**config.mk**
```make
export PLATFORM = asap7
export DESIGN_NAME = uart_tx_fifo_flat
export DESIGN_NICKNAME = d
export VERILOG_FILES = /design/src/rtl/uart_tx_fifo_if.sv /design/src/rtl/uart_tx_fifo.sv /design/src/flat_wrapper.sv
export SDC_FILE = /design/constraint.sdc
export NUM_CORES = 1
export LEC_CHECK = 0
export BUFFER_PORTS_ARGS = -buffer_cell BUFx2_ASAP7_75t_R
export CORE_MARGIN = 1
export CORE_UTILIZATION = 55
export CORNER = WC
export DETAILED_ROUTE_END_ITERATION = 6
export PLACE_DENSITY = 0.77
export SLEW_MARGIN = 5
export SYNTH_ARGS = -nofsm -noshare
export SYNTH_HDL_FRONTEND = slang
export SYNTH_SLANG_ARGS = --single-unit
```
**constraint.sdc**
```tcl
# times in ps, capacitances in fF
create_clock -name clock -period 940 [get_ports clock]
set_input_delay 47 -clock clock [delete_from_list [all_inputs] [get_ports clock]]
set_output_delay 47 -clock clock [all_outputs]
set_load 10 [all_outputs]
```
**src/rtl/uart_tx_fifo_if.sv**
```systemverilog
// Host-write and transmitter-handshake bundle for uart_tx_fifo.
// The master side is the host plus transmitter; the slave side is the FIFO.
interface uart_tx_fifo_if #(
  parameter int DEPTH_LOG2 = 4
);
  logic                  wr_en;
  logic [7:0]            wr_data;
  logic                  tx_done;
  logic                  tx_start;
  logic [7:0]            data_out;
  logic                  full;
  logic                  empty;
  logic [DEPTH_LOG2:0]   count;

  modport master (
    output wr_en, wr_data, tx_done,
    input  tx_start, data_out, full, empty, count
  );

  modport slave (
    input  wr_en, wr_data, tx_done,
    output tx_start, data_out, full, empty, count
  );
endinterface

```
**src/rtl/uart_tx_fifo.sv**
```systemverilog
// Circular byte FIFO feeding a UART transmitter via an active-low tx_start / tx_done handshake.
// Optional sticky overflow flag and port enabled by defining UART_TX_FIFO_OVF_EN.
module uart_tx_fifo #(
  parameter int DEPTH_LOG2 = 4
) (
  input  logic              clock,
  input  logic              reset,
  uart_tx_fifo_if.slave     bus
`ifdef UART_TX_FIFO_OVF_EN
  ,
  output logic              overflow
`endif
);

  localparam int unsigned DEPTH = 1 << DEPTH_LOG2;
  localparam int unsigned CNT_W = DEPTH_LOG2 + 1;

  localparam logic [1:0] IDLE    = 2'd0;
  localparam logic [1:0] START   = 2'd1;
  localparam logic [1:0] BUSY    = 2'd2;
  localparam logic [1:0] RELEASE = 2'd3;

  logic [7:0]            mem [DEPTH];
  logic [DEPTH_LOG2-1:0] wr_ptr;
  logic [DEPTH_LOG2-1:0] rd_ptr;
  logic [1:0]            state;
  logic                  pop;
  logic                  push;
  logic [CNT_W-1:0]      count_nxt;

  // A pop in the same cycle frees a slot, so a write to a full FIFO is still accepted then.
  always_comb begin
    pop  = (state == IDLE) && !bus.empty;
    push = bus.wr_en && (!bus.full || pop);
    count_nxt = bus.count;
    case ({push, pop})
      2'b10:   count_nxt = bus.count + 1'b1;
      2'b01:   count_nxt = bus.count - 1'b1;
      default: count_nxt = bus.count;
    endcase
  end

  always_ff @(posedge clock) begin
    if (push) mem[wr_ptr] <= bus.wr_data;
  end

  always_ff @(posedge clock) begin
    if (reset) begin
      state        <= IDLE;
      bus.tx_start <= 1'b1;
      bus.data_out <= '0;
      wr_ptr       <= '0;
      rd_ptr       <= '0;
      bus.count    <= '0;
      bus.empty    <= 1'b1;
      bus.full     <= 1'b0;
    end else begin
      if (push) wr_ptr <= wr_ptr + 1'b1;
      bus.count <= count_nxt;
      bus.empty <= (count_nxt == '0);
      bus.full  <= (count_nxt == CNT_W'(DEPTH));

      case (state)
        IDLE: begin
          if (pop) begin
            bus.data_out <= mem[rd_ptr];
            rd_ptr       <= rd_ptr + 1'b1;
            bus.tx_start <= 1'b0;
            state        <= START;
          end
        end
        START: begin
          bus.tx_start <= 1'b1;
          state        <= BUSY;
        end
        BUSY: begin
          if (bus.tx_done) state <= RELEASE;
        end
        RELEASE: begin
          // Wait for tx_done to drop so one long pulse is never taken as two frames.
          if (!bus.tx_done) state <= IDLE;
        end
        default: state <= IDLE;
      endcase
    end
  end

`ifdef UART_TX_FIFO_OVF_EN
  always_ff @(posedge clock) begin
    if (reset) begin
      overflow <= 1'b0;
    end else if (bus.wr_en && bus.full && !pop) begin
      overflow <= 1'b1;
    end
  end
`endif

endmodule

```
**src/flat_wrapper.sv**
```systemverilog
// flat-port wrapper written by rule: the top's interface ports become plain ports
module uart_tx_fifo_flat 
#(
  parameter int DEPTH_LOG2 = 4
)
  (clock, reset, bus_wr_en, bus_wr_data, bus_tx_done, bus_tx_start, bus_data_out, bus_full, bus_empty, bus_count);
  uart_tx_fifo_if #(.DEPTH_LOG2(DEPTH_LOG2)) bus_i ();
  input  logic clock;
  input  logic reset;
  input wire logic [$bits(bus_i.wr_en)-1:0] bus_wr_en;
  input wire logic [$bits(bus_i.wr_data)-1:0] bus_wr_data;
  input wire logic [$bits(bus_i.tx_done)-1:0] bus_tx_done;
  output wire logic [$bits(bus_i.tx_start)-1:0] bus_tx_start;
  output wire logic [$bits(bus_i.data_out)-1:0] bus_data_out;
  output wire logic [$bits(bus_i.full)-1:0] bus_full;
  output wire logic [$bits(bus_i.empty)-1:0] bus_empty;
  output wire logic [$bits(bus_i.count)-1:0] bus_count;
  assign bus_i.wr_en = bus_wr_en;
  assign bus_i.wr_data = bus_wr_data;
  assign bus_i.tx_done = bus_tx_done;
  assign bus_tx_start = bus_i.tx_start;
  assign bus_data_out = bus_i.data_out;
  assign bus_full = bus_i.full;
  assign bus_empty = bus_i.empty;
  assign bus_count = bus_i.count;
  uart_tx_fifo #(.DEPTH_LOG2(DEPTH_LOG2)) u_core (.clock(clock), .reset(reset), .bus(bus_i));
endmodule
```
==> impl_metrics.py, run 1 <==
metrics = {
    "power": {
        "clkPwrFrac": 0.269,
        "combPwrFrac": 0.336,
        "leakagePower_nw": 1340,
        "seq_power_share": 0.395,
        "p_int_uw": 412,
        "vdd_ir_drop_max_mv": 1.78,
        "p_sw_uw": 189,
        "power_density_mw_per_mm2": 5370,
        "swShare": 0.314,
    },
    "clock_network": {
        "cts_resized": 0,
        "clk_pin_slew_ps": 23,
        "cts.sinks": 154,
        "htreeDepth": 4,
        "cts_made_buffers": 17,
        "clock_latency_ps": 124,
        "clk_path_buf_depth": 2,
        "tritoncts": "built",
        "clockRootBuffer": "BUFx4",
        "post-cts-setup-buffers": 0,
        "ctsHoldBuffers": 12,
    },
    "layout": {
        "fillCellCount": 933,
        "drive_above_1_share": 0.233,
        "multiInputGateArea_sq_um": 51.5,
        "nets": 830,
        "regArea_sq_um": 44.9,
        "diodes": 0,
        "final_cell_count_no_fill": 932,
        "syn_to_final_growth_pct": 4.93,
    },
    "drt": {
        "num_vias": 6904,
        "routed_wirelength_um": 1960,
        "drc": 0,
        "wl_per_cell_um": 2.10,
        "drtIter0Drc": 99,
        "firstDrtPassIters": 3,
        "ant_nets": 0,
        "routed_via_density": 7.41,
    },
    "sta": {
        "fmax_mhz": 1740,
        "final-hold-violation-count": 0,
        "finalSetupTns_ps": 0,
        "min_period_ps": 576,
        "fin_skew_ps": 8.21,
        "post-route-period-util": 0.613,
        "slew_headroom": 0.219,
        "setup_viol": 0,
        "hold_ws_ps": 12.1,
        "slew_viol_final": 0,
        "rsz0062_at_grt": "false",
        "tightest_slew_ps": 250,
    },
    "global_route": {
        "grt.overflow.total": 0,
        "busiest_layer": "M2",
        "grt_pass1_wl_um": 3090,
        "use_m4": 0.0232,
        "grt_max_degree": 94,
        "track_usage": 0.0968,
        "grt_use_m3": 0.186,
        "use_m2": 0.242,
        "grt_pass1_vias": 6099,
    },
    "critical_path": {
        "slowest_stage": "DFFHQNx1",
        "cp_top_family": "simple AND/OR/NAND/NOR gates",
        "arrival_ps": 674,
        "cp-end-kind": "flop",
        "path_buf_inv": 0,
        "reg2reg_from": "u_core.state[1]",
        "cp_slowest_stage_delay_ps": 112,
        "path_class": "reg -> reg",
        "r2r_end": "u_core.bus.full",
        "r2r_cells": 8,
        "cp_max_fo": 21,
        "startpoint_type": "flop",
        "crit_chain": "AND3x4, AND2x2, FAx1, XNOR2x2, OR4x1, OA21x2, AOI21x1, AND3x1",
        "r2r_slack_ps": 364,
        "cp_data_required_time_ps": 1038,
    },
    "yosys": {
        "synthArstFlopShare": 0,
        "yosys-top-cells-count": "155 x AO21x1, 154 x DFFHQNx1, 134 x NOR2x1",
        "syn_nets": 842,
        "synth_xor_area_frac": 0.0150,
        "yosysMostFrequentCell": "AO21x1",
        "synthDominantCellAreaShare": 0.421,
        "synth_compound_area_frac": 0.234,
        "synth_simple_gate_area_frac": 0.232,
        "synth_comb_area_leader": "compound AO/OA/AOI/OAI gates",
        "yosys.area.top_type": "DFFHQNx1",
        "ys.flop_type": "DFFHQNx1",
        "synth_cells": 829,
        "synth_warnings": 1,
        "ys_types": 33,
        "yosysSeqAreaShare": 0.421,
        "synth.area.top_cells": "DFFHQNx1 42%, AO21x1 13%, NOR2x1 11%",
        "ys_ff_latch": 154,
        "avgSynthCellArea_sq_um": 0.129,
        "syn_area_sq_um": 107,
        "yosys.area_share.adder": 0.00191,
    },
    "outcome": {
        "status": "finished, final reports clean",
    },
    "floorplanning": {
        "die_y_um": 15.9,
        "fp-row-count": 51,
        "pin_count": 28,
        "die-area_sq_um": 254,
        "die_x_um": 15.9,
        "initial_utilization": 0.558,
        "coreArea_sq_um": 191,
    },
    "min_path": {
        "min_from": "bus_tx_done",
        "hp-class": "in -> reg",
        "hold-path-endpoint": "u_core.state[0]",
        "min_path_cells": 4,
    },
    "flow_run": {
        "drv_cap": 0,
    },
    "place": {
        "dp_hpwl_um": 1290,
        "numPortBuffers": 27,
        "globalplace.congestion": 0.556,
        "placedCellCount": 888,
    },
}
## worst max path at each step
stage               startpoint               to  slack, ps  cells past startpoint
6_report       u_core.state[1]  u_core.bus.full        364                      8
5_1_grt        u_core.state[1]  u_core.bus.full        350                      8
4_1_cts        u_core.state[1]  u_core.bus.full        371                      8
3_5_place_dp   u_core.state[1]  u_core.bus.full        374                      8
3_3_place_gp   u_core.state[1]  u_core.bus.full        390                      8
2_1_floorplan  u_core.state[1]  u_core.bus.full        400                      9
## per-layer routing
| metal | routed length (um) | share of wire |
|---|---|---|
| M6 | 0 | 0 |
| M2 | 786 | 0.40 |
| M7 | 0 | 0 |
| M4 | 226 | 0.12 |
| M3 | 918 | 0.47 |
| M5 | 26 | 0.013 |
## cell usage in the layout (no fill, tap or decap), types with 18 or more instances in the layout
cell type | Yosys | layout
AO21x1 | 155 | 155
DFFHQNx1 | 154 | 153
NOR2x1 | 134 | 134
INVx1 | 70 | 70
OA211x2 | 46 | 46
NAND2x1 | 44 | 44
BUFx2 | 39 | 44
AND2x2 | 38 | 38
BUFx10 | 0 | 21
OR3x1 | 19 | 19
OA21x2 | 18 | 18
## cell type report
| type | instances | area share |
|---|---|---|
| multi-input cells | 531 | 0.460 |
| flip-flops and latches | 154 | 0.401 |
| inverters | 70 | 0.0273 |
| well taps | 102 | 0.0266 |
| clock buffers | 27 | 0.0522 |
| clock inverters | 5 | 0.00352 |
| repair buffers | 43 | 0.0286 |
## metrics by stage
stage	instance area [sq um]	power, mW	setup slack (ps)	utilization
after floorplan	107	0.425	400	-
after global placement	105	0.440	390	0.549
after detailed placement	105	0.443	374	0.549
after CTS	112	0.602	371	0.586
after global routing	112	0.619	350	0.586
final	112	0.602	364	0.586
## cells by family (layout without fill, tap and decap cells)
| kind of cell | after synthesis | in the layout |
|---|---|---|
| compound gates | 244 | 244 |
| flops | 154 | 154 |
| xor+xnor | 10 | 10 |
| fa+ha+maj | 1 | 1 |
| buf+inv | 144 | 145 |
| simple gates | 276 | 276 |
## worst reg2reg max path, delay by kind of cell, from the launching register on
family	cells	stage delay, ps
AO/OA/AOI/OAI	2	60
XOR/XNOR	1	75
AND/OR/NAND/NOR	4	232
flip-flops	1	112
adder cells (fa/ha/maj)	1	73
## sequential cells by signal, indices dropped and copies added, names as in the netlist
register	count
u_core.bus.full	1
u_core.bus.tx_start	1
u_core.state	2
u_core.bus.empty	1
u_core.wr_ptr	4
u_core.rd_ptr	4
u_core.mem	128
u_core.bus.data_out	8
u_core.bus.count	5
## power by group through the flow
stage / logic [mW] / clock network [mW] / registers [mW]
2_1_floorplan: 0.189 / 0 / 0.237
3_3_place_gp: 0.198 / 0 / 0.242
3_5_place_dp: 0.200 / 0 / 0.243
4_1_cts: 0.202 / 0.163 / 0.238
5_1_grt: 0.211 / 0.168 / 0.240
6_report: 0.202 / 0.162 / 0.238
(Power assumes the default switching activity.)
==> run 2, diff against run 1 <==
- clock period: 940 -> 580 ps (I/O delays scaled with it)
==> run 2 against run 1 <==
Effect of this change:
- setup slack got worse by 310 ps
- global-route usage rose by 0.29 points
- total power rose by 61%
- wire length rose by 2.8%
- via count rose by 2.1%
- clock skew barely moved
- core utilization rose by 1.5 points
- largest power group unchanged
- sequential power rose by 63%
- fmax rose by 9.7%
- critical path depth did not move
==> impl_metrics.py, run 2 (synthesis results as in run 1) <==
metrics = {
    "drt": {
        "drtIter0Drc": 136,
        "wl_m3_um": 958,
        "ant_nets": 0,
        "firstDrtPassIters": 4,
        "wl_per_cell_um": 2.08,
        "num_vias": 7049,
        "routed_wirelength_um": 2010,
        "m4_length_um": 213,
        "m2Wirelength_um": 803,
        "drc": 0,
        "routed_via_density": 7.27,
    },
    "power": {
        "leakagePower_nw": 1380,
        "vdd_ir_drop_max_mv": 3.35,
        "total_power_uw": 966,
        "power_density_mw_per_mm2": 8410,
    },
    "layout": {
        "stdcell_area_sq_um": 115,
        "final_cell_count_no_fill": 969,
        "drive_above_1_share": 0.265,
        "post-route-util": 0.601,
        "final_cell_mix": "155 x AO21x1, 153 x DFFHQNx1, 134 x NOR2x1, 76 x BUFx2, 70 x INVx1",
        "largest-register": "u_core.mem",
        "top_regs": "u_core.mem x128, u_core.bus.data_out x8, u_core.bus.count x5",
        "largest_reg_flops": 128,
        "diodes": 0,
        "fillCellCount": 922,
        "mostFrequentLayoutCell": "AO21x1",
        "syn_to_final_growth_pct": 7.71,
        "nets": 867,
    },
    "global_route": {
        "grt_max_degree": 30,
        "grt_pass1_wl_um": 3170,
        "grt.overflow.total": 0,
        "track_usage": 0.0997,
        "grt_pass1_vias": 6403,
    },
    "clock_network": {
        "tritoncts": "built",
        "clk_pin_slew_ps": 25,
        "clk_path_buf_depth": 2,
        "clock_latency_ps": 126,
        "clockRootBuffer": "BUFx4",
        "htreeDepth": 4,
        "cts_made_buffers": 17,
        "cts.sinks": 154,
        "cts_resized": 0,
    },
    "floorplanning": {
        "die_x_um": 15.9,
        "die_y_um": 15.9,
        "initial_utilization": 0.558,
        "fp-row-count": 51,
        "pin_count": 28,
        "die-area_sq_um": 254,
        "coreArea_sq_um": 191,
    },
    "sta": {
        "setup_viol": 0,
        "rsz0062_at_grt": "false",
        "worst_slack_ps": 54.9,
        "fin_skew_ps": 8.18,
        "hold_ws_ps": 4.95,
        "fmax_mhz": 1900,
        "finalSetupTns_ps": 0,
        "slew_headroom": 0.225,
        "post-route-period-util": 0.905,
        "final-hold-violation-count": 0,
        "min_period_ps": 525,
        "tightest_slew_ps": 248,
        "slew_viol_final": 0,
    },
    "outcome": {
        "status": "finished, final reports clean",
    },
    "flow_run": {
        "drv_cap": 0,
    },
    "critical_path": {
        "reg2reg_from": "u_core.bus.empty",
        "path_class": "reg -> reg",
        "r2r_cells": 8,
        "r2r_slack_ps": 55,
        "arrival_ps": 627,
        "cp_max_fo": 4,
        "cp-end-kind": "flop",
        "r2r_end": "u_core.bus.full",
        "cp_data_required_time_ps": 682,
        "startpoint": "u_core.bus.empty",
        "startpoint_type": "flop",
    },
    "place": {
        "dp_hpwl_um": 1330,
        "numPortBuffers": 27,
        "dp_slack_ps": 64.1,
        "post_dp_cell_area_sq_um": 107,
        "placedCellCount": 911,
        "globalplace.congestion": 0.572,
    },
    "min_path": {
        "min_from": "bus_wr_data[1]",
        "min_path_cells": 3,
        "hold-path-endpoint": "u_core.mem[0][1]",
        "hp-class": "in -> reg",
    },
}
==> run 2: cell types whose count changed in the layout (fill, tap and decap cells not counted), sizes merged <==
cell and delta:
BUF +31, CKINVDC +3, INV +3
==> run 2: cell type report <==
class | count | area (sq um) | area share
clock buffer | 21 | 4.56 | 0.0397
clock inverter | 11 | 1.78 | 0.0155
inverter | 70 | 3.06 | 0.0266
multi-input combinational | 531 | 51.5 | 0.448
sequential | 154 | 44.9 | 0.391
tap | 102 | 2.97 | 0.0259
timing repair buffer | 80 | 6.07 | 0.0528
==> run 2: power by group <==
group          internal (mW)  switching [mW]  total [mW]
clock                  0.140           0.105       0.245
sequential             0.342          0.0461       0.389
combinational          0.161           0.170       0.332
total                  0.644           0.321       0.966
==> run 2: worst max path at each step <==
stage	to	slack, ps	depth (start not counted)
floorplan	u_core.bus.full	40	9
global placement	u_core.bus.full	73	8
detailed placement	u_core.bus.full	64	8
CTS	u_core.mem[1][3]	61	7
global route	u_core.bus.full	41	8
finish	u_core.bus.full	55	8
==> run 2: routing by layer <==
layer,part of all wire,vias to the layer above,track usage
M6,0,0,0
M5,0.018,0,0.0246
M4,0.11,33,0.0295
M2,0.40,3804,0.240
M3,0.48,406,0.193
M1,-,2806,-
M7,0,-,0
==> run 2: what timing repair did <==
item	in CTS	in global routing
setup endpoints to repair	0	0
hold endpoints to repair	134	4
setup buffers	0	0
hold buffers	23	3
==> run 2: worst max-delay path, stage by stage (launching register included) <==
cell and delay [ps]:
DFFHQNx1 103, AND3x4 57, AND2x2 40, FAx1 69
XNOR2x2 73, OR4x1 60, OA21x2 43, AOI21x1 19
AND3x1 38
==> run 3, diff against run 2 <==
- PLACE_DENSITY: 0.77 -> 0.83
==> run 3 against run 2 <==
Effect of this change:
- sequential cell count stayed put
- sequential share of layout area is 0.30 points higher
- fmax is 0.67% higher
- clock skew hardly changed
- critical path depth is 1 lower
- global-route usage is 0.38 points lower
- combinational power hardly changed
- register-to-register slack better by 4 ps
- total power is 1.1% higher
- sequential power hardly changed
- largest cell class unchanged
- highest routed layer unchanged
==> impl_metrics.py, run 3 (synthesis results as in run 1) <==
metrics = {
    "power": {
        "p_sw_uw": 315,
        "p_int_uw": 661,
        "combPwrFrac": 0.339,
        "leakagePower_nw": 1380,
        "vdd_ir_drop_max_mv": 3.02,
        "seq_power_share": 0.396,
        "power_density_mw_per_mm2": 8570,
        "swShare": 0.322,
        "clkPwrFrac": 0.264,
    },
    "layout": {
        "mostFrequentLayoutCell": "AO21x1",
        "fillCellCount": 930,
        "largest_reg_flops": 128,
        "regArea_sq_um": 44.9,
        "final_cell_mix": "155 x AO21x1, 153 x DFFHQNx1, 134 x NOR2x1, 70 x INVx1, 66 x BUFx2",
        "diodes": 0,
        "drive_above_1_share": 0.258,
        "top_regs": "u_core.mem x128, u_core.bus.data_out x8, u_core.bus.count x5",
        "multiInputGateArea_sq_um": 51.5,
        "syn_to_final_growth_pct": 6.90,
        "largest-register": "u_core.mem",
        "post-route-util": 0.597,
        "nets": 859,
    },
    "outcome": {
        "status": "finished, final reports clean",
    },
    "global_route": {
        "track_usage": 0.0959,
        "grt_pass1_wl_um": 3060,
        "grt.overflow.total": 0,
        "grt_pass1_vias": 6154,
        "grt_max_degree": 31,
    },
    "clock_network": {
        "clk_path_buf_depth": 2,
        "tritoncts": "built",
        "clock_latency_ps": 125,
        "ctsHoldBuffers": 19,
        "clk_pin_slew_ps": 25,
        "htreeDepth": 4,
        "cts_resized": 0,
        "cts.sinks": 154,
        "cts_made_buffers": 17,
        "post-cts-setup-buffers": 0,
        "clockRootBuffer": "BUFx4",
    },
    "drt": {
        "drtIter0Drc": 215,
        "wl_per_cell_um": 2.00,
        "ant_nets": 0,
        "routed_wirelength_um": 1920,
        "num_vias": 6925,
        "routed_via_density": 7.21,
        "drc": 0,
        "firstDrtPassIters": 3,
    },
    "floorplanning": {
        "initial_utilization": 0.558,
        "coreArea_sq_um": 191,
        "die_x_um": 15.9,
        "die_y_um": 15.9,
        "fp-row-count": 51,
        "pin_count": 28,
        "die-area_sq_um": 254,
    },
    "sta": {
        "post-route-period-util": 0.899,
        "min_period_ps": 522,
        "fin_skew_ps": 8.17,
        "fmax_mhz": 1920,
        "final-hold-violation-count": 0,
        "finalSetupTns_ps": 0,
        "rsz0062_at_grt": "false",
        "tightest_slew_ps": 258,
        "slew_viol_final": 0,
        "slew_headroom": 0.193,
        "setup_viol": 0,
    },
    "critical_path": {
        "cp-end-kind": "flop",
        "cp_max_fo": 20,
        "arrival_ps": 637,
        "cp_data_required_time_ps": 695,
        "startpoint_type": "flop",
        "path_class": "reg -> reg",
        "reg2reg_from": "u_core.bus.empty",
        "startpoint": "u_core.bus.empty",
    },
    "min_path": {
        "hp-class": "in -> reg",
        "min_from": "bus_wr_data[2]",
    },
    "flow_run": {
        "drv_cap": 0,
    },
    "place": {
        "numPortBuffers": 27,
        "globalplace.congestion": 0.571,
        "dp_hpwl_um": 1250,
    },
}
[run 3: path summary, 6_finish.rpt]
path | to | slack (ps) | depth (start not counted)
setup reg to reg | u_core.mem[2][1] | 58 | 7
hold / removal | u_core.mem[3][2] | 4 | 3
hold reg to reg | u_core.bus.tx_start | 103 | 2
setup / recovery | u_core.mem[2][1] | 58 | 7
[run 3: routing by layer]
layer,vias up,track usage,wire (um)
M4,32,0.0268,218
M3,375,0.181,892
M1,2790,-,-
M7,-,0,0
M2,3728,0.239,780
M5,0,0.0233,32
M6,0,0,0
[run 3: final cells by class]
cell class | count | area share
multi-input combinational | 531 | 0.452
sequential | 154 | 0.394
timing repair buffer | 72 | 0.0474
clock buffer | 25 | 0.0473
inverter | 70 | 0.0268
tap | 102 | 0.0261
clock inverter | 7 | 0.00652
[run 3: per-stage QoR]
step                      std cells  area (sq um)  hold WS [ps]  total power [mW]  worst slack, ps
after floorplan                 829           107          23.8             0.688             39.6
after global placement          909           106          57.3             0.720             72.7
after detailed placement        909           106          57.4             0.723             65.0
after CTS                       960           114         0.392             0.978             60.7
after global routing            961           114         0.316              1.00             43.2
final                           961           114          4.02             0.977             58.4
[run 3: critical path: stages (launching register included)]
cell and delay [ps]:
DFFHQNx1 103, AND3x4 52, BUFx2 77, OA211x2 78
AND4x1 50, BUFx2 75, NOR2x1 34, AO21x1 37
[run 3: power groups by stage]
stage	Clock, mW	Sequential [mW]	Combinational, mW
2_1_floorplan	0	0.383	0.305
3_3_place_gp	0	0.395	0.325
3_5_place_dp	0	0.395	0.327
4_1_cts	0.260	0.387	0.331
5_1_grt	0.268	0.391	0.346
6_report	0.258	0.387	0.331
